Note: the PDK is modified. The flow below ran on ASAP7 with modified .lib files, in which the cells' delays, pin capacitances and power were randomly rescaled. The results are therefore not those of the original ASAP7. The other PDK files (.lef, .gds, wire RC) are unchanged.

File: config.mk
export PLATFORM = asap7
export DESIGN_NAME = data_ram_arbiter
export DESIGN_NICKNAME = d
export VERILOG_FILES = /design/src/rtl/data_ram_arbiter.sv
export SDC_FILE = /design/constraint.sdc
export NUM_CORES = 1
export LEC_CHECK = 0
export BUFFER_PORTS_ARGS = -buffer_cell BUFx2_ASAP7_75t_R
export CAP_MARGIN = 20
export CORE_MARGIN = 1
export CORE_UTILIZATION = 50
export CORNER = TC
export DETAILED_ROUTE_END_ITERATION = 8
export PLACE_DENSITY = 0.95
export SYNTH_ARGS = -nofsm -noshare
export SYNTH_HDL_FRONTEND = slang
export SYNTH_SLANG_ARGS = --single-unit
export TC_NLDM_LIB_FILES = /design/modified/asap7sc7p5t_AO_RVT_TT_nldm_211120.lib /design/modified/asap7sc7p5t_INVBUF_RVT_TT_nldm_220122.lib /design/modified/asap7sc7p5t_OA_RVT_TT_nldm_211120.lib /design/modified/asap7sc7p5t_SIMPLE_RVT_TT_nldm_211120.lib /design/modified/asap7sc7p5t_SEQ_RVT_TT_nldm_220123.lib
File: constraint.sdc
# times in ps, capacitances in fF
create_clock -name clk -period 515 [get_ports clk]
set_clock_uncertainty 15 [all_clocks]
set_input_delay 103 -clock clk [delete_from_list [all_inputs] [get_ports clk]]
set_output_delay 103 -clock clk [all_outputs]
set_load 1 [all_outputs]
File: src/rtl/data_ram_arbiter.sv
// Two-master round-robin arbiter in front of one multi-cycle data RAM, with an access watchdog.
module data_ram_arbiter #(
    parameter int unsigned AW      = 32,
    parameter int unsigned TIMEOUT = 15,
    parameter int unsigned CNT_W   = 4
) (
    input  logic          clk,
    input  logic          rst,
    input  logic          m0_req,
    input  logic          m0_we,
    input  logic [AW-1:0] m0_addr,
    input  logic [31:0]   m0_din,
    output logic [31:0]   m0_dout,
    output logic          m0_ack,
    output logic          m0_err,
    output logic          m0_stall,
    input  logic          m1_req,
    input  logic          m1_we,
    input  logic [AW-1:0] m1_addr,
    input  logic [31:0]   m1_din,
    output logic [31:0]   m1_dout,
    output logic          m1_ack,
    output logic          m1_err,
    output logic          m1_stall,
    output logic          ram_cs,
    output logic          ram_we,
    output logic [AW-1:0] ram_addr,
    output logic [31:0]   ram_din,
    input  logic [31:0]   ram_dout,
    input  logic          ram_ack,
    output logic          owner,
    output logic          busy
);

    typedef enum logic [1:0] {S_IDLE, S_BUSY, S_RECOVER} state_t;

    state_t             state, state_n;
    logic               owner_n;
    logic               rr_last, rr_last_n;
    logic [CNT_W-1:0]   wdog, wdog_n;
    logic               we_n;
    logic [AW-1:0]      addr_n;
    logic [31:0]        din_n;
    logic               grant;
    logic               grant_id;
    logic               done;
    logic               timeout;

    // Next-state, arbitration and request capture
    always_comb begin
        state_n   = state;
        owner_n   = owner;
        rr_last_n = rr_last;
        wdog_n    = wdog;
        we_n      = ram_we;
        addr_n    = ram_addr;
        din_n     = ram_din;
        grant     = 1'b0;
        grant_id  = 1'b0;
        done      = 1'b0;
        timeout   = 1'b0;

        case (state)
            S_IDLE: begin
                if (m0_req || m1_req) begin
                    grant    = 1'b1;
                    grant_id = (m0_req && m1_req) ? ~rr_last : m1_req;
                    state_n  = S_BUSY;
                end
            end
            S_BUSY: begin
                if (ram_ack) begin
                    done      = 1'b1;
                    rr_last_n = owner;
                    wdog_n    = '0;
                    // Only the other master may be granted back-to-back
                    if (owner ? m0_req : m1_req) begin
                        grant    = 1'b1;
                        grant_id = ~owner;
                    end else begin
                        state_n = S_IDLE;
                    end
                end else if (wdog == CNT_W'(TIMEOUT)) begin
                    timeout   = 1'b1;
                    rr_last_n = owner;
                    wdog_n    = '0;
                    state_n   = S_RECOVER;
                end else begin
                    wdog_n = wdog + CNT_W'(1);
                end
            end
            S_RECOVER: begin
                state_n = S_IDLE;
            end
            default: begin
                state_n = S_IDLE;
            end
        endcase

        if (grant) begin
            owner_n = grant_id;
            wdog_n  = '0;
            we_n    = grant_id ? m1_we   : m0_we;
            addr_n  = grant_id ? m1_addr : m0_addr;
            din_n   = grant_id ? m1_din  : m0_din;
        end
    end

    // State, capture and RAM-side registers
    always_ff @(posedge clk) begin
        if (rst) begin
            state    <= S_IDLE;
            owner    <= 1'b0;
            rr_last  <= 1'b1;
            wdog     <= '0;
            ram_cs   <= 1'b0;
            busy     <= 1'b0;
            ram_we   <= 1'b0;
            ram_addr <= '0;
            ram_din  <= '0;
        end else begin
            state    <= state_n;
            owner    <= owner_n;
            rr_last  <= rr_last_n;
            wdog     <= wdog_n;
            ram_cs   <= (state_n == S_BUSY);
            busy     <= (state_n == S_BUSY);
            ram_we   <= we_n;
            ram_addr <= addr_n;
            ram_din  <= din_n;
        end
    end

    // Master-side strobes follow the RAM ack in the same cycle; silenced during reset
    always_comb begin
        m0_ack   = ~rst & done & ~owner;
        m1_ack   = ~rst & done &  owner;
        m0_err   = ~rst & timeout & ~owner;
        m1_err   = ~rst & timeout &  owner;
        m0_dout  = m0_ack ? ram_dout : 32'h0;
        m1_dout  = m1_ack ? ram_dout : 32'h0;
        m0_stall = m0_req & ~m0_ack & ~m0_err;
        m1_stall = m1_req & ~m1_ack & ~m1_err;
    end

endmodule

File: asap7_excerpts/config.mk
# From asap7/config.mk (excerpt)
# The design's config.mk overrides what is set with ?=.
export DONT_USE_CELLS          = *x1p*_ASAP7* *xp*_ASAP7*
export DONT_USE_CELLS          += SDF* ICG*
export IO_PLACER_H             ?= M4
export IO_PLACER_V             ?= M5
export MIN_ROUTING_LAYER       ?= M2
export MIN_CLK_ROUTING_LAYER   ?= M4
export MAX_ROUTING_LAYER       ?= M7
File: asap7_excerpts/tech.lef
# From asap7/lef/asap7_tech_1x_201209.lef (excerpt)
LAYER M1
  TYPE ROUTING ;
  DIRECTION VERTICAL ;
  PITCH 0.036 ;
  WIDTH 0.018 ;
END M1
LAYER M2
  TYPE ROUTING ;
  DIRECTION HORIZONTAL ;
  WIDTH 0.018 ;
  PITCH 0.045 0.036 ;
END M2
LAYER M3
  TYPE ROUTING ;
  DIRECTION VERTICAL ;
  PITCH 0.036 ;
  WIDTH 0.018 ;
END M3
LAYER M4
  TYPE ROUTING ;
  DIRECTION HORIZONTAL ;
  PITCH 0.048 ;
  WIDTH 0.024 ;
END M4
LAYER M5
  TYPE ROUTING ;
  DIRECTION VERTICAL ;
  PITCH 0.048 ;
  WIDTH 0.024 ;
END M5
LAYER M6
  TYPE ROUTING ;
  DIRECTION HORIZONTAL ;
  PITCH 0.064 ;
  WIDTH 0.032 ;
END M6
LAYER M7
  TYPE ROUTING ;
  DIRECTION VERTICAL ;
  PITCH 0.064 ;
  WIDTH 0.032 ;
  TYPE ROUTING ;
  DIRECTION VERTICAL ;
END M7
# From asap7/lef/asap7sc7p5t_28_R_1x_220121a.lef (excerpt)
SITE asap7sc7p5t
  CLASS CORE ;
  SIZE 0.054 BY 0.270 ;
END asap7sc7p5t
File: asap7_excerpts/setRC.tcl
# From asap7/setRC.tcl (excerpt)
# Resistance in kohm and capacitance in fF, per um of wire. Final timing uses extracted values instead.
set_layer_rc -layer M2 -resistance 4.62311E-02 -capacitance 1.84542E-01
set_layer_rc -layer M3 -resistance 3.63251E-02 -capacitance 1.53955E-01
set_layer_rc -layer M4 -resistance 2.03083E-02 -capacitance 1.89434E-01
set_layer_rc -layer M5 -resistance 1.93005E-02 -capacitance 1.71593E-01
set_layer_rc -layer M6 -resistance 1.18619E-02 -capacitance 1.76146E-01
set_layer_rc -layer M7 -resistance 1.25311E-02 -capacitance 1.47030E-01
set_wire_rc -signal -resistance 3.23151E-02 -capacitance 1.73323E-01
set_wire_rc -clock -resistance 5.13971E-02 -capacitance 1.44549E-01
File: asap7_excerpts/modified/cells.lib
/* modified .lib (not the original values) */
/* Excerpt of the modified library that the flow read. It holds, for a selection of cell families,
   the type with the most total area after synthesis of the first run. Some cells of the worst setup
   path after layout of the first run are included. Delay tables are given for some arcs of that
   path, cut to the rows and columns near its slews and loads. The other tables are samples, cut to
   their first index points. Units and nominal conditions, the same in each file, are given once.
   Everything else is left out. */
/* /design/modified/asap7sc7p5t_AO_RVT_TT_nldm_211120.lib (modified) */
library (asap7sc7p5t_AO_RVT_TT_nldm_211120) {
  delay_model : table_lookup;
  capacitive_load_unit (1,ff);
  leakage_power_unit : "1pW";
  time_unit : "1ps";
  voltage_unit : "1V";
  input_threshold_pct_fall : 50;
  input_threshold_pct_rise : 50;
  nom_voltage : 0.7;
  output_threshold_pct_fall : 50;
  output_threshold_pct_rise : 50;
  slew_lower_threshold_pct_fall : 10;
  slew_lower_threshold_pct_rise : 10;
  slew_upper_threshold_pct_fall : 90;
  slew_upper_threshold_pct_rise : 90;
  lu_table_template (delay_template_7x7_x1) {
    variable_1 : input_net_transition;
    variable_2 : total_output_net_capacitance;
  }
  power_lut_template (power_template_7x7_x1) {
    variable_1 : input_transition_time;
    variable_2 : total_output_net_capacitance;
  }
  cell (AO21x1_ASAP7_75t_R) {
    area : 0.08748;
    leakage_power () {
      value : 126.186;
    }
    pin (Y) {
      direction : output;
      function : "(A1 * A2) + (B)";
      max_capacitance : 46.08;
      timing () {
        related_pin : "A1";
        timing_sense : positive_unate;
        timing_type : combinational;
        cell_rise (delay_template_7x7_x1) {
          index_1 ("5, 10");
          index_2 ("0.72, 1.44, 2.88");
          values ( \
            "20.1942, 24.1578, 31.3601", \
            "21.536, 25.4977, 32.6934" \
          );
        }
      }
      internal_power () {
        related_pin : "B";
        when : "(!A1 * !A2)";
        rise_power (power_template_7x7_x1) {
          index_1 ("5, 10, 20");
          index_2 ("0.72, 1.44");
          values ( \
            "0.0788362, 0.0819983", \
            "0.0755914, 0.0785749", \
            "0.0724121, 0.0749266" \
          );
        }
      }
    }
    pin (A1) {
      direction : input;
      capacitance : 0.394778;
    }
    pin (A2) {
      direction : input;
      capacitance : 0.404714;
    }
    pin (B) {
      direction : input;
      capacitance : 0.405223;
    }
  }
}
/* /design/modified/asap7sc7p5t_INVBUF_RVT_TT_nldm_220122.lib (modified) */
library (asap7sc7p5t_INVBUF_RVT_TT_nldm_211120) {
  lu_table_template (delay_template_7x7_x1) {
    variable_1 : input_net_transition;
    variable_2 : total_output_net_capacitance;
  }
  cell (BUFx2_ASAP7_75t_R) {
    area : 0.0729;
    leakage_power () {
      value : 114.598;
    }
    pin (Y) {
      direction : output;
      function : "A";
      max_capacitance : 92.16;
      timing () {
        related_pin : "A";
        timing_sense : positive_unate;
        timing_type : combinational;
        cell_rise (delay_template_7x7_x1) {
          index_1 ("5, 10, 20");
          index_2 ("1.44, 2.88, 5.76");
          values ( \
            "20.9097, 25.0035, 32.3806", \
            "23.1046, 27.1124, 34.6247", \
            "27.0934, 31.1283, 38.4728" \
          );
        }
      }
    }
    pin (A) {
      direction : input;
      capacitance : 0.379338;
    }
  }
  cell (BUFx6f_ASAP7_75t_R) {
    area : 0.1458;
    pin (Y) {
      direction : output;
      function : "A";
      max_capacitance : 184.32;
      timing () {
        related_pin : "A";
        timing_sense : positive_unate;
        timing_type : combinational;
        cell_rise (delay_template_7x7_x1) {
          index_1 ("20, 40, 80");
          index_2 ("5.76, 11.52");
          values ( \
            "27.0013, 32.1752", \
            "33.1727, 38.4034", \
            "41.607, 46.9288" \
          );
        }
      }
    }
    pin (A) {
      direction : input;
      capacitance : 0.854038;
    }
  }
  cell (INVx1_ASAP7_75t_R) {
    area : 0.04374;
    leakage_power () {
      value : 49.624;
    }
    pin (Y) {
      direction : output;
      function : "!A";
      max_capacitance : 46.08;
    }
    pin (A) {
      direction : input;
      capacitance : 0.60133;
    }
  }
  cell (INVx3_ASAP7_75t_R) {
    area : 0.0729;
    pin (Y) {
      direction : output;
      function : "!A";
      max_capacitance : 92.16;
      timing () {
        related_pin : "A";
        timing_sense : negative_unate;
        timing_type : combinational;
        cell_rise (delay_template_7x7_x1) {
          index_1 ("40, 80");
          index_2 ("2.88, 5.76");
          values ( \
            "24.7696, 33.6464", \
            "33.4904, 45.6894" \
          );
        }
      }
    }
    pin (A) {
      direction : input;
      capacitance : 1.71385;
    }
  }
}
/* /design/modified/asap7sc7p5t_OA_RVT_TT_nldm_211120.lib (modified) */
library (asap7sc7p5t_OA_RVT_TT_nldm_211120) {
  lu_table_template (delay_template_7x7_x1) {
    variable_1 : input_net_transition;
    variable_2 : total_output_net_capacitance;
  }
  power_lut_template (power_template_7x7_x1) {
    variable_1 : input_transition_time;
    variable_2 : total_output_net_capacitance;
  }
  cell (OA211x2_ASAP7_75t_R) {
    area : 0.11664;
    leakage_power () {
      value : 123.588;
    }
    pin (Y) {
      direction : output;
      function : "(A1 * B * C) + (A2 * B * C)";
      max_capacitance : 92.16;
      timing () {
        related_pin : "A1";
        timing_sense : positive_unate;
        timing_type : combinational;
        cell_rise (delay_template_7x7_x1) {
          index_1 ("5, 10");
          index_2 ("1.44, 2.88");
          values ( \
            "21.3603, 24.7597", \
            "22.5044, 25.9081" \
          );
        }
      }
      internal_power () {
        related_pin : "C";
        when : "(!A1 * A2 * B)";
        rise_power (power_template_7x7_x1) {
          index_1 ("5, 10");
          index_2 ("1.44, 2.88, 5.76");
          values ( \
            "0.155083, 0.160177, 0.166686", \
            "0.153459, 0.158668, 0.165623" \
          );
        }
      }
    }
    pin (A1) {
      direction : input;
      capacitance : 0.502735;
    }
    pin (A2) {
      direction : input;
      capacitance : 0.532415;
    }
    pin (B) {
      direction : input;
      capacitance : 0.405626;
    }
    pin (C) {
      direction : input;
      capacitance : 0.416588;
    }
  }
}
/* /design/modified/asap7sc7p5t_SIMPLE_RVT_TT_nldm_211120.lib (modified) */
library (asap7sc7p5t_SIMPLE_RVT_TT_nldm_211120) {
  lu_table_template (delay_template_7x7_x1) {
    variable_1 : input_net_transition;
    variable_2 : total_output_net_capacitance;
  }
  cell (AND2x2_ASAP7_75t_R) {
    area : 0.08748;
    leakage_power () {
      value : 203.709;
    }
    pin (Y) {
      direction : output;
      function : "(A * B)";
      max_capacitance : 92.16;
      timing () {
        related_pin : "B";
        timing_sense : positive_unate;
        timing_type : combinational;
        cell_rise (delay_template_7x7_x1) {
          index_1 ("10, 20, 40, 80");
          index_2 ("1.44, 2.88");
          values ( \
            "25.6712, 30.0698", \
            "29.3899, 33.7561", \
            "35.6064, 40.0793", \
            "43.8289, 48.3504" \
          );
        }
      }
    }
    pin (A) {
      direction : input;
      capacitance : 0.391494;
    }
    pin (B) {
      direction : input;
      capacitance : 0.426321;
    }
  }
  cell (AND5x2_ASAP7_75t_R) {
    area : 0.2916;
    pin (Y) {
      direction : output;
      function : "(A * B * C * D * E)";
      max_capacitance : 368.64;
      timing () {
        related_pin : "C";
        timing_sense : positive_unate;
        timing_type : combinational;
        cell_rise (delay_template_7x7_x1) {
          index_1 ("40, 80, 160");
          index_2 ("5.76, 11.52, 23.04");
          values ( \
            "67.1327, 83.1451, 112.141", \
            "74.5688, 90.9382, 120.156", \
            "85.1806, 101.696, 131.195" \
          );
        }
      }
    }
    pin (A) {
      direction : input;
      capacitance : 0.807906;
    }
    pin (B) {
      direction : input;
      capacitance : 0.768667;
    }
    pin (C) {
      direction : input;
      capacitance : 0.792033;
    }
    pin (D) {
      direction : input;
      capacitance : 0.767571;
    }
    pin (E) {
      direction : input;
      capacitance : 0.757297;
    }
  }
  cell (NAND2x1_ASAP7_75t_R) {
    area : 0.08748;
    leakage_power () {
      value : 72.076;
    }
    pin (Y) {
      direction : output;
      function : "(!A) + (!B)";
      max_capacitance : 46.08;
      timing () {
        related_pin : "A";
        timing_sense : negative_unate;
        timing_type : combinational;
        cell_rise (delay_template_7x7_x1) {
          index_1 ("5, 10, 20");
          index_2 ("0.72, 1.44, 2.88");
          values ( \
            "14.0091, 18.0108, 25.8158", \
            "16.3249, 20.4579, 28.2369", \
            "21.2634, 25.3186, 33.1939" \
          );
        }
      }
    }
    pin (A) {
      direction : input;
      capacitance : 0.683226;
    }
    pin (B) {
      direction : input;
      capacitance : 0.683328;
    }
  }
  cell (NOR3x1_ASAP7_75t_R) {
    area : 0.16038;
    leakage_power () {
      value : 82.4437;
    }
    pin (Y) {
      direction : output;
      function : "(!A * !B * !C)";
      max_capacitance : 46.08;
      timing () {
        related_pin : "A";
        timing_sense : negative_unate;
        timing_type : combinational;
        cell_rise (delay_template_7x7_x1) {
          index_1 ("5, 10, 20");
          index_2 ("0.72, 1.44");
          values ( \
            "12.0956, 16.0395", \
            "13.8733, 17.9265", \
            "17.0371, 21.6983" \
          );
        }
      }
    }
    pin (A) {
      direction : input;
      capacitance : 1.23689;
    }
    pin (B) {
      direction : input;
      capacitance : 1.20152;
    }
    pin (C) {
      direction : input;
      capacitance : 1.16109;
    }
  }
  cell (OR3x1_ASAP7_75t_R) {
    area : 0.08748;
    leakage_power () {
      value : 80.0171;
    }
    pin (Y) {
      direction : output;
      function : "(A) + (B) + (C)";
      max_capacitance : 46.08;
      timing () {
        related_pin : "A";
        timing_sense : positive_unate;
        timing_type : combinational;
        cell_rise (delay_template_7x7_x1) {
          index_1 ("5, 10, 20");
          index_2 ("0.72, 1.44, 2.88");
          values ( \
            "12.6395, 15.5467, 21.0717", \
            "14.2314, 17.1332, 22.6668", \
            "16.9626, 19.8714, 25.4112" \
          );
        }
      }
    }
    pin (A) {
      direction : input;
      capacitance : 0.567849;
    }
    pin (B) {
      direction : input;
      capacitance : 0.53094;
    }
    pin (C) {
      direction : input;
      capacitance : 0.531214;
    }
  }
  cell (XOR2x2_ASAP7_75t_R) {
    area : 0.16038;
    leakage_power () {
      value : 196.222;
    }
    pin (Y) {
      direction : output;
      function : "(A * !B) + (!A * B)";
      max_capacitance : 92.16;
      timing () {
        related_pin : "A";
        timing_sense : positive_unate;
        timing_type : combinational;
        when : "!B";
        cell_rise (delay_template_7x7_x1) {
          index_1 ("5, 10");
          index_2 ("1.44, 2.88");
          values ( \
            "25.981, 30.3872", \
            "27.3415, 31.7448" \
          );
        }
      }
    }
    pin (A) {
      direction : input;
      capacitance : 0.79192;
    }
    pin (B) {
      direction : input;
      capacitance : 0.835947;
    }
  }
}
/* /design/modified/asap7sc7p5t_SEQ_RVT_TT_nldm_220123.lib (modified) */
library (asap7sc7p5t_SEQ_RVT_TT_nldm_220123) {
  lu_table_template (delay_template_7x7) {
    variable_1 : input_net_transition;
    variable_2 : total_output_net_capacitance;
  }
  power_lut_template (passive_power_template_7x1) {
    variable_1 : input_transition_time;
  }
  cell (DFFHQNx1_ASAP7_75t_R) {
    area : 0.2916;
    leakage_power () {
      value : 321.632;
    }
    pin (QN) {
      direction : output;
      function : "IQN";
      max_capacitance : 46.08;
      timing () {
        related_pin : "CLK";
        timing_sense : non_unate;
        timing_type : rising_edge;
        cell_fall (delay_template_7x7) {
          index_1 ("20, 40");
          index_2 ("2.88, 5.76");
          values ( \
            "70.9893, 84.7864", \
            "77.2361, 91.0355" \
          );
        }
      }
    }
    pin (CLK) {
      direction : input;
      capacitance : 0.327568;
      internal_power () {
        when : "(!D * !QN)";
        fall_power (passive_power_template_7x1) {
          index_1 ("5, 10");
          values ( \
            "0.45907, 0.456324" \
          );
        }
      }
    }
    pin (D) {
      direction : input;
      capacitance : 0.385587;
    }
    ff (IQN,IQNN) {
      clocked_on : "CLK";
      next_state : "!D";
    }
  }
}
# results with the modified .lib
* The excerpt's cells in the synthesized netlist of the first run
Instances and area:
- DFFHQNx1 | count 73, area 21.287 µm²
- OA211x2 | count 68, area 7.932 µm²
- AO21x1 | count 69, area 6.036 µm²
- NAND2x1 | count 68, area 5.949 µm²
- AND2x2 | count 67, area 5.861 µm²
- INVx1 | count 74, area 3.237 µm²
- BUFx2 | count 27, area 1.968 µm²
- AND5x2 | count 2, area 0.583 µm²
- BUFx6f | count 4, area 0.583 µm²
- OR3x1 | count 3, area 0.262 µm²
- NOR3x1 | count 1, area 0.160 µm²
- XOR2x2 | count 1, area 0.160 µm²
- INVx3 | count 1, area 0.073 µm²
- types not in the excerpt (16) | count 107, area 11.125 µm²
- total | count 565, area 65.216 µm²

* Slew, load and delay along the final worst setup path of the first run
Loads are pin plus wire capacitance. Wire resistance can move a delay away from a plain table lookup.
Start of the path: path type register to output, launch clock arrival 72.2 ps
Arc by arc:
- DFFHQNx1 | arc CLK->QN, edge in and out rise->fall, wire delay to the input 0.0 ps, slew at the input 23.8 ps, load capacitance 4.65 fF, cell delay 80.4 ps
- INVx3 | arc A->Y, edge in and out fall->rise, wire delay to the input 0.5 ps, slew at the input 54.1 ps, load capacitance 5.18 fF, cell delay 35.5 ps
- AND5x2 | arc C->Y, edge in and out rise->rise, wire delay to the input 0.5 ps, slew at the input 42.8 ps, load capacitance 8.85 fF, cell delay 75.4 ps
- BUFx6f | arc A->Y, edge in and out rise->rise, wire delay to the input 0.5 ps, slew at the input 63.3 ps, load capacitance 10.33 fF, cell delay 41.3 ps
- AND2x2 | arc B->Y, edge in and out rise->rise, wire delay to the input 2.6 ps, slew at the input 28.0 ps, load capacitance 0.81 fF, cell delay 29.9 ps
- BUFx2 | arc A->Y, edge in and out rise->rise, wire delay to the input 0.1 ps, slew at the input 11.4 ps, load capacitance 1.22 fF, cell delay 23.0 ps
At the end point: arrival 362.2 ps, data required time 397.0 ps, slack 34.8 ps

# results with the modified .lib
==> results of run 1 <==
cells in the mapped netlist (2+ instances only):
master                number
BUFx4f_ASAP7_75t_R         6
INVx1_ASAP7_75t_R         74
BUFx12f_ASAP7_75t_R        6
AND2x2_ASAP7_75t_R        67
BUFx2_ASAP7_75t_R         27
AND5x1_ASAP7_75t_R         2
AO21x1_ASAP7_75t_R        69
AND3x1_ASAP7_75t_R        65
OR4x1_ASAP7_75t_R          2
OAI21x1_ASAP7_75t_R        2
BUFx6f_ASAP7_75t_R         4
AOI21x1_ASAP7_75t_R        3
BUFx3_ASAP7_75t_R         12
DFFHQNx1_ASAP7_75t_R      73
AND4x1_ASAP7_75t_R         2
NAND2x1_ASAP7_75t_R       68
OA211x2_ASAP7_75t_R       68
AND5x2_ASAP7_75t_R         2
OR3x1_ASAP7_75t_R          3
worst max-delay path by stage:
stage / slack, ps / to / depth (start not counted)
after CTS: 10 / m0_dout[29] / 5
after floorplan: 127 / m0_dout[10] / 5
after global routing: 18 / m0_dout[22] / 5
after global placement: 54 / m0_dout[30] / 6
after detailed placement: 52 / m0_dout[29] / 6
final: 35 / m0_dout[29] / 5
cell families after synthesis:
group | count (synthesis) | synth area share
and+or+nand+nor | 217 | 0.302
xor gates and xnor gates | 1 | 0.00246
AOI/OAI and AO/OA | 143 | 0.226
buffers and inverters | 131 | 0.142
DFF | 73 | 0.326
layer usage:
metal | track usage | vias up | wire (um)
M1 | - | 2409 | -
M6 | 0 | 0 | 0
M2 | 0.248 | 2990 | 569
M5 | 0.0578 | 0 | 164
M3 | 0.208 | 578 | 734
M4 | 0.0601 | 198 | 277
M7 | 0 | - | 0
critical path, cell delays in order, from the launching register on:
cell                  delay, ps
DFFHQNx1_ASAP7_75t_R         80
INVx3_ASAP7_75t_R            36
AND5x2_ASAP7_75t_R           75
BUFx6f_ASAP7_75t_R           41
AND2x2_ASAP7_75t_R           30
BUFx2_ASAP7_75t_R            23
power by group:
part / internal [mW] / switching, mW
logic: 0.0548 / 0.0629
registers: 0.155 / 0.0116
clock network: 0.0218 / 0.0456
total: 0.231 / 0.120
through the flow:
stage               cell area, sq um  setup slack, ps  hold WS (ps)  instances  total power, mW
finish                          86.9             34.8          34.0        923            0.351
global route                    86.9             17.9          31.2        923            0.367
CTS                             86.7             9.96          33.4        923            0.353
detailed placement              85.3             52.0          63.5        907            0.289
global placement                85.3             54.2          62.6        907            0.287
floorplan                       65.2              127          59.2        565            0.258
flip-flops by register name (all words and copies together) (netlist names):
name and count:
ram_addr 32, owner 1, rr_last 1, wdog 4
state 2, ram_we 1, ram_din 32
layout make-up:
type                       count  area (sq um)
fill                         677          42.3
multi-input combinational    361          34.8
timing repair buffer         313          23.5
sequential                    73          21.3
inverter                      76          3.41
tap                           84          2.45
clock buffer                  11          1.17
clock inverter                 5         0.292
repair_timing:
action / in CTS / in global routing
gates resized for setup: 0 / 1
endpoints found under the hold margin: 0 / 0
setup buffers: 0 / 0
endpoints found under the setup margin: 0 / 19
==> impl_results.rst, run 1 <==
.. list-table::
   :header-rows: 1

   * - Metric
     - Value
   * - NumNets Final
     - 1,001
   * - Post-Synthesis Cell Area
     - 65.2 sq um
   * - DPL Wire Length
     - 1.36 mm
   * - Ratio of cells with drive above 1 in the final layout
     - 0.566
   * - Max cap viols
     - 0
   * - Total Routed Length
     - 1.75 mm
   * - Result of the run
     - finished, final reports clean
   * - Ports placed on the boundary
     - 305
   * - Die Y
     - 13.4 um
   * - CP Data Arrival Time
     - 362 ps
   * - Count of nets left with antenna violations after detail routing
     - 0
   * - Final weighted congestion of routability-driven global placement
     - 0.589
   * - Class of the tightest hold or removal check
     - input port to flop
   * - Max Slew Vio Count
     - 0
   * - Kind of critical path
     - flop to output port
   * - Slew margin rel.
     - 0.469
   * - Final count of hold timing violations
     - 0
   * - Remaining DRCs
     - 0
   * - Launching instance or port of the critical path
     - state[0]
   * - Floorplan core area
     - 129 sq um
   * - Leakage power figure
     - 85.1 nW
   * - Final period demand of the worst path
     - 480 ps
   * - R2R Path End
     - ram_din[7]
   * - Nets in the synthesized netlist
     - 732
   * - Worst endpoint required time
     - 397 ps
   * - Register bit total from synthesis
     - 73
   * - Predominant post-synthesis flop cell
     - DFFHQNx1_ASAP7_75t_R
   * - Number of I/O port buffers
     - 304
   * - Synthesized instance count
     - 565
   * - Global-route wire length before repair
     - 2.73 mm
   * - Number of buffers added to fix hold violations after cts
     - 0
   * - Number of different library cells in the post-synthesis netlist
     - 29
   * - Launch point of the worst hold path
     - rst
   * - Crit Reg-Reg Startpoint
     - state[0]
   * - Total power density per cell area
     - 4040 nW/um^2
   * - Most common cell after layout, fill and taps aside
     - BUFx2_ASAP7_75t_R
   * - Period Utilization, post-route
     - 0.932
   * - H-tree depth reported by CTS
     - 3
   * - Detailed Routing Iterations Pass 1
     - 5
   * - Maximum buffer depth of the clock tree
     - 2
   * - Grt total ovfl
     - 0
   * - Synth async-reset ratio
     - 0
   * - Area contributors post-synth
     - DFFHQNx1_ASAP7_75t_R, OA211x2_ASAP7_75t_R, AO21x1_ASAP7_75t_R
   * - Starting density of the core
     - 0.505
   * - Most frequent cells in the layout
     - BUFx2_ASAP7_75t_R, INVx1_ASAP7_75t_R, DFFHQNx1_ASAP7_75t_R
   * - Clk Latency, worst-skew pair
     - 72 ps
   * - Synthesis-to-finish area growth
     - 33.3%
   * - Standard-cell rows
     - 42
   * - TritonCTS clock tree
     - done
   * - Max IR drop VDD
     - 0.00151 V
   * - CTS Root Cell
     - BUFx4_ASAP7_75t_R
   * - Largest driver fanout on the critical path
     - 20
   * - Worst hold path endpoint
     - state[0]
   * - Worst-case register-to-register setup slack
     - 165 ps
   * - CTS buffer count
     - 9
   * - RSZ-0062 raised after global routing
     - no
   * - Die footprint
     - 180 sq um
   * - Total global routing track utilization
     - 0.116
   * - Number of cells on the worst reg-to-reg path
     - 6
   * - Pin count of the biggest net entering global routing
     - 79
   * - Clock slew at the register clock pins of the worst setup and hold paths
     - 24 ps
   * - Proportion of synthesized chip area in sequential cells
     - 0.326
   * - Number of diodes
     - 0
   * - Hold Path Cell Cnt
     - 2
   * - DIE WIDTH
     - 13.4 um
   * - Via count of the first global-routing pass
     - 5,889
   * - Largest area contributor in the netlist
     - DFFHQNx1_ASAP7_75t_R
   * - Synth Area per Inst
     - 0.115 sq um
   * - Achievable frequency
     - 2080 MHz
   * - Routed WL per cell
     - 1.89 um
   * - Startpoint type of the worst setup path
     - flop
   * - Core utilization of the finished layout
     - 0.673
   * - Total via count after detailed routing
     - 6,175
   * - Number of sinks driven by the clock tree
     - 73
   * - Via density per instance
     - 6.69
   * - Worst Tran Pin Value
     - 170 ps
   * - Setup violations, final
     - 0
   * - Setup Total Neg Slack
     - 0 ps
   * - Yosys warning count
     - 1
   * - Fraction of post-synthesis cell area in the top cell type by area
     - 0.326
   * - First-iteration detailed-routing DRC count
     - 156
   * - Sort of element at the end of the critical path
     - output port
(Power assumes the default switching activity.)
==> inputs of run 2 (changes only) <==
--- a/config.mk
+++ b/config.mk
@@ -5,13 +5,14 @@
 export SDC_FILE = /design/constraint.sdc
 export NUM_CORES = 1
 export LEC_CHECK = 0
+export ABC_AREA = 1
 export BUFFER_PORTS_ARGS = -buffer_cell BUFx2_ASAP7_75t_R
 export CAP_MARGIN = 20
 export CORE_MARGIN = 1
 export CORE_UTILIZATION = 50
 export CORNER = TC
 export DETAILED_ROUTE_END_ITERATION = 8
-export PLACE_DENSITY = 0.95
+export PLACE_DENSITY = 0.9
 export SYNTH_ARGS = -nofsm -noshare
 export SYNTH_HDL_FRONTEND = slang
 export SYNTH_SLANG_ARGS = --single-unit
# results with the modified .lib
==> run 2 against run 1 <==
Effect of this change:
- first-iteration DRC count fell by 48%
- routed wire length rose by 11%
- sequential cell count did not move
- synthesized cell count rose by 30%
- cell count rose by 20%
- register-to-register slack got worse by 20 ps
- global-route usage fell by 0.73 points
- die area rose by 22%
- fmax fell by 2.2%
- critical path depth rose by 1
- via count rose by 7.6%
==> impl_results.rst, run 2 <==
.. list-table::
   :header-rows: 1

   * - Metric
     - Value
   * - Result of the run
     - finished, final reports clean (unchanged)
   * - Max Slew Vio Count
     - 0 (unchanged)
   * - Area contributors post-synth
     - DFFHQNx1_ASAP7_75t_R, OA21x2_ASAP7_75t_R, INVx1_ASAP7_75t_R (was DFFHQNx1_ASAP7_75t_R, OA211x2_ASAP7_75t_R, AO21x1_ASAP7_75t_R)
   * - TritonCTS clock tree
     - done (unchanged)
   * - Grt total ovfl
     - 0 (unchanged)
   * - Crit path cell chain
     - INVx5, NAND3x2, OR3x1, BUFx6f, NOR2x2, BUFx2 (was INVx3, AND5x2, BUFx6f, AND2x2, BUFx2)
   * - Die Y
     - 14.8 um (was 13.4 um)
   * - Die footprint
     - 219 sq um (was 180 sq um)
   * - Global-route wire length before repair
     - 3.06 mm (was 2.73 mm)
   * - Total global routing track utilization
     - 0.109 (was 0.116)
   * - Setup Total Neg Slack
     - 0 ps (unchanged)
   * - Worst Tran Pin Value
     - 253 ps (was 170 ps)
   * - Sort of element at the end of the critical path
     - output port (unchanged)
   * - Number of non-filler instances in the completed layout
     - 1,111 (was 923)
   * - Most common cell after layout, fill and taps aside
     - BUFx2_ASAP7_75t_R (unchanged)
   * - Number of sinks driven by the clock tree
     - 73 (unchanged)
   * - Total via count after detailed routing
     - 6,647 (was 6,175)
   * - Crit-path max cell delay
     - 83 ps (was 80 ps)
   * - Post-CTS setup-driven buffer insertion count
     - 0 (unchanged)
   * - Remaining DRCs
     - 0 (unchanged)
   * - Number of buffers added to fix hold violations after cts
     - 0 (unchanged)
   * - Critical-path top delay cell
     - DFFHQNx1_ASAP7_75t_R (unchanged)
   * - Nets in the synthesized netlist
     - 903 (was 732)
   * - Final weighted congestion of routability-driven global placement
     - 0.555 (was 0.589)
   * - Ratio of cells with drive above 1 in the final layout
     - 0.535 (was 0.566)
   * - Clk Latency, worst-skew pair
     - 72 ps (about the same)
   * - Startpoint type of the worst setup path
     - flop (unchanged)
   * - Total Routed Length
     - 1.93 mm (was 1.75 mm)
   * - RSZ-0062 raised after global routing
     - no (unchanged)
   * - Pre-CTS WS
     - 71.2 ps (was 52.0 ps)
   * - Fraction of post-synthesis cell area in the top cell type by area
     - 0.260 (was 0.326)
   * - Post-Synthesis Cell Area
     - 82.0 sq um (was 65.2 sq um)
   * - Yosys warning count
     - 1 (unchanged)
   * - Number of I/O port buffers
     - 304 (unchanged)
   * - Predominant post-synthesis flop cell
     - DFFHQNx1_ASAP7_75t_R (unchanged)
   * - Most frequent cell after synthesis
     - INVx1_ASAP7_75t_R (unchanged)
   * - Largest driver fanout on the critical path
     - 22 (was 20)
   * - Count of nets left with antenna violations after detail routing
     - 0 (unchanged)
   * - Registers with the highest flip-flop counts
     - ram_addr (32), ram_din (32), wdog (4) (unchanged)
   * - Class of the tightest hold or removal check
     - flop to flop (was input port to flop)
   * - Routed M2 length
     - 613 um (was 569 um)
   * - Register Area
     - 21.3 sq um (unchanged)
   * - Period Utilization, post-route
     - 0.954 (was 0.932)
   * - Worst endpoint required time
     - 397 ps (about the same)
   * - Number of diodes
     - 0 (unchanged)
   * - Synth async-reset ratio
     - 0 (unchanged)
   * - Final count of hold timing violations
     - 0 (unchanged)
   * - # fillers
     - 828 (was 677)
   * - Total power density per cell area
     - 3920 nW/um^2 (was 4040 nW/um^2)
   * - Detailed Routing Iterations Pass 1
     - 4 (was 5)
   * - Final period demand of the worst path
     - 491 ps (was 480 ps)
   * - Largest area contributor in the netlist
     - DFFHQNx1_ASAP7_75t_R (unchanged)
   * - Post-route worst setup slack
     - 23.9 ps (was 34.8 ps)
   * - CTS Root Cell
     - BUFx4_ASAP7_75t_R (unchanged)
   * - Synthesized instance count
     - 736 (was 565)
   * - Max cap viols
     - 0 (unchanged)
   * - NumNets Final
     - 1,179 (was 1,001)
   * - Routed WL per cell
     - 1.74 um (was 1.89 um)
   * - DPL Wire Length
     - 1.56 mm (was 1.36 mm)
   * - Most frequent cells in the layout
     - BUFx2_ASAP7_75t_R, INVx1_ASAP7_75t_R, OA21x2_ASAP7_75t_R (was BUFx2_ASAP7_75t_R, INVx1_ASAP7_75t_R, DFFHQNx1_ASAP7_75t_R)
   * - Total length of routed M4 wires
     - 273 um (was 277 um)
   * - DIE WIDTH
     - 14.8 um (was 13.4 um)
   * - Length of routed M3 wiring
     - 902 um (was 734 um)
   * - Standard-cell rows
     - 47 (was 42)
   * - Synth Area per Inst
     - 0.111 sq um (was 0.115 sq um)
   * - Via count of the first global-routing pass
     - 6,686 (was 5,889)
   * - Achievable frequency
     - 2040 MHz (was 2080 MHz)
   * - Pin count of the biggest net entering global routing
     - 68 (was 79)
   * - Max layer used
     - M5 (unchanged)
   * - Ports placed on the boundary
     - 305 (unchanged)
   * - Kind of critical path
     - flop to output port (unchanged)
   * - Starting density of the core
     - 0.507 (was 0.505)
   * - Slew margin rel.
     - 0.208 (was 0.469)
   * - Combined area of the multi-input logic cells
     - 42.7 sq um (was 34.8 sq um)
   * - Via density per instance
     - 5.98 (was 6.69)
   * - H-tree depth reported by CTS
     - 3 (unchanged)
   * - Number of different library cells in the post-synthesis netlist
     - 24 (was 29)
   * - Placed cell count
     - 1,095 (was 907)
   * - Floorplan core area
     - 162 sq um (was 129 sq um)
   * - First-iteration detailed-routing DRC count
     - 81 (was 156)
   * - Maximum buffer depth of the clock tree
     - 2 (unchanged)
   * - Number of instances resized during post-cts repair
     - 0 (unchanged)
   * - Leakage power figure
     - 88.8 nW (was 85.1 nW)
   * - Proportion of synthesized chip area in sequential cells
     - 0.260 (was 0.326)
   * - Cell types with the highest counts after synthesis
     - INVx1_ASAP7_75t_R, OA21x2_ASAP7_75t_R, DFFHQNx1_ASAP7_75t_R, OAI21x1_ASAP7_75t_R, AOI21x1_ASAP7_75t_R (was INVx1_ASAP7_75t_R, DFFHQNx1_ASAP7_75t_R, AO21x1_ASAP7_75t_R, NAND2x1_ASAP7_75t_R, OA211x2_ASAP7_75t_R)
   * - CP Data Arrival Time
     - 373 ps (was 362 ps)
   * - Design Power
     - 406 uW (was 351 uW)
   * - Max IR drop VDD
     - 0.00131 V (was 0.00151 V)
   * - Synthesis-to-finish area growth
     - 26.2% (was 33.3%)
   * - Register bit total from synthesis
     - 73 (unchanged)
   * - CTS buffer count
     - 9 (unchanged)
   * - Setup violations, final
     - 0 (unchanged)
   * - Clock slew at the register clock pins of the worst setup and hold paths
     - 23 ps (was 24 ps)
==> run 2: cell types whose count changed in the layout (fill, tap and decap cells not counted), sizes merged, moves of 68 or more <==
| cell | change |
|---|---|
| OA21 | +135 |
| NOR2 | +70 |
| OAI21 | +70 |
| AO21 | -69 |
| INV | +158 |
| OA211 | -68 |
==> run 2: worst max-delay path, delay by kind of cell (launching register included) <==
family / cells / cell delay (ps)
buf+inv: 3 / 111
simple gates: 3 / 97
flops: 1 / 83
==> run 2: layout make-up <==
| cell class | instances | area share |
|---|---|---|
| multi-input cells | 371 | 0.413 |
| repair buffers | 318 | 0.234 |
| flip-flops and latches | 73 | 0.206 |
| inverters | 239 | 0.102 |
| well taps | 94 | 0.0265 |
| clock buffers | 16 | 0.0194 |
==> run 2: cell families after synthesis <==
logic type,synth area share
and+or+nand+nor,0.149
DFF,0.260
buffers and inverters,0.220
AOI/OAI and AO/OA,0.370
xor gates and xnor gates,0.00196
==> run 2: worst paths after layout <==
path	start	endpoint	slack, ps	cells past startpoint
setup / recovery	state[0]	m1_dout[14]	24	6
hold / removal	rr_last	rr_last	41	1
setup reg to reg	owner	ram_din[21]	145	6
hold reg to reg	rr_last	rr_last	41	1
==> run 2: routing by layer <==
layer  track usage  up-vias
M3           0.224      445
M2           0.215     3290
M6               0        0
M1               -     2758
M7               0        -
M5          0.0475        0
M4          0.0428      154
==> run 2: power by group <==
part	total, mW	switching [mW]	internal, mW
Clock	0.0816	0.0448	0.0368
Combinational	0.163	0.0963	0.0662
Sequential	0.162	0.00618	0.155
Total	0.406	0.147	0.258
==> run 2: stage by stage <==
step / utilization / hold WS (ps) / cell area (sq um)
after CTS: 0.640 / 40.6 / 104
after global routing: 0.640 / 42.6 / 104
final: 0.640 / 40.6 / 104
after detailed placement: 0.628 / 40.6 / 102
after floorplan: - / 38.9 / 82.0
after global placement: 0.628 / 40.6 / 102
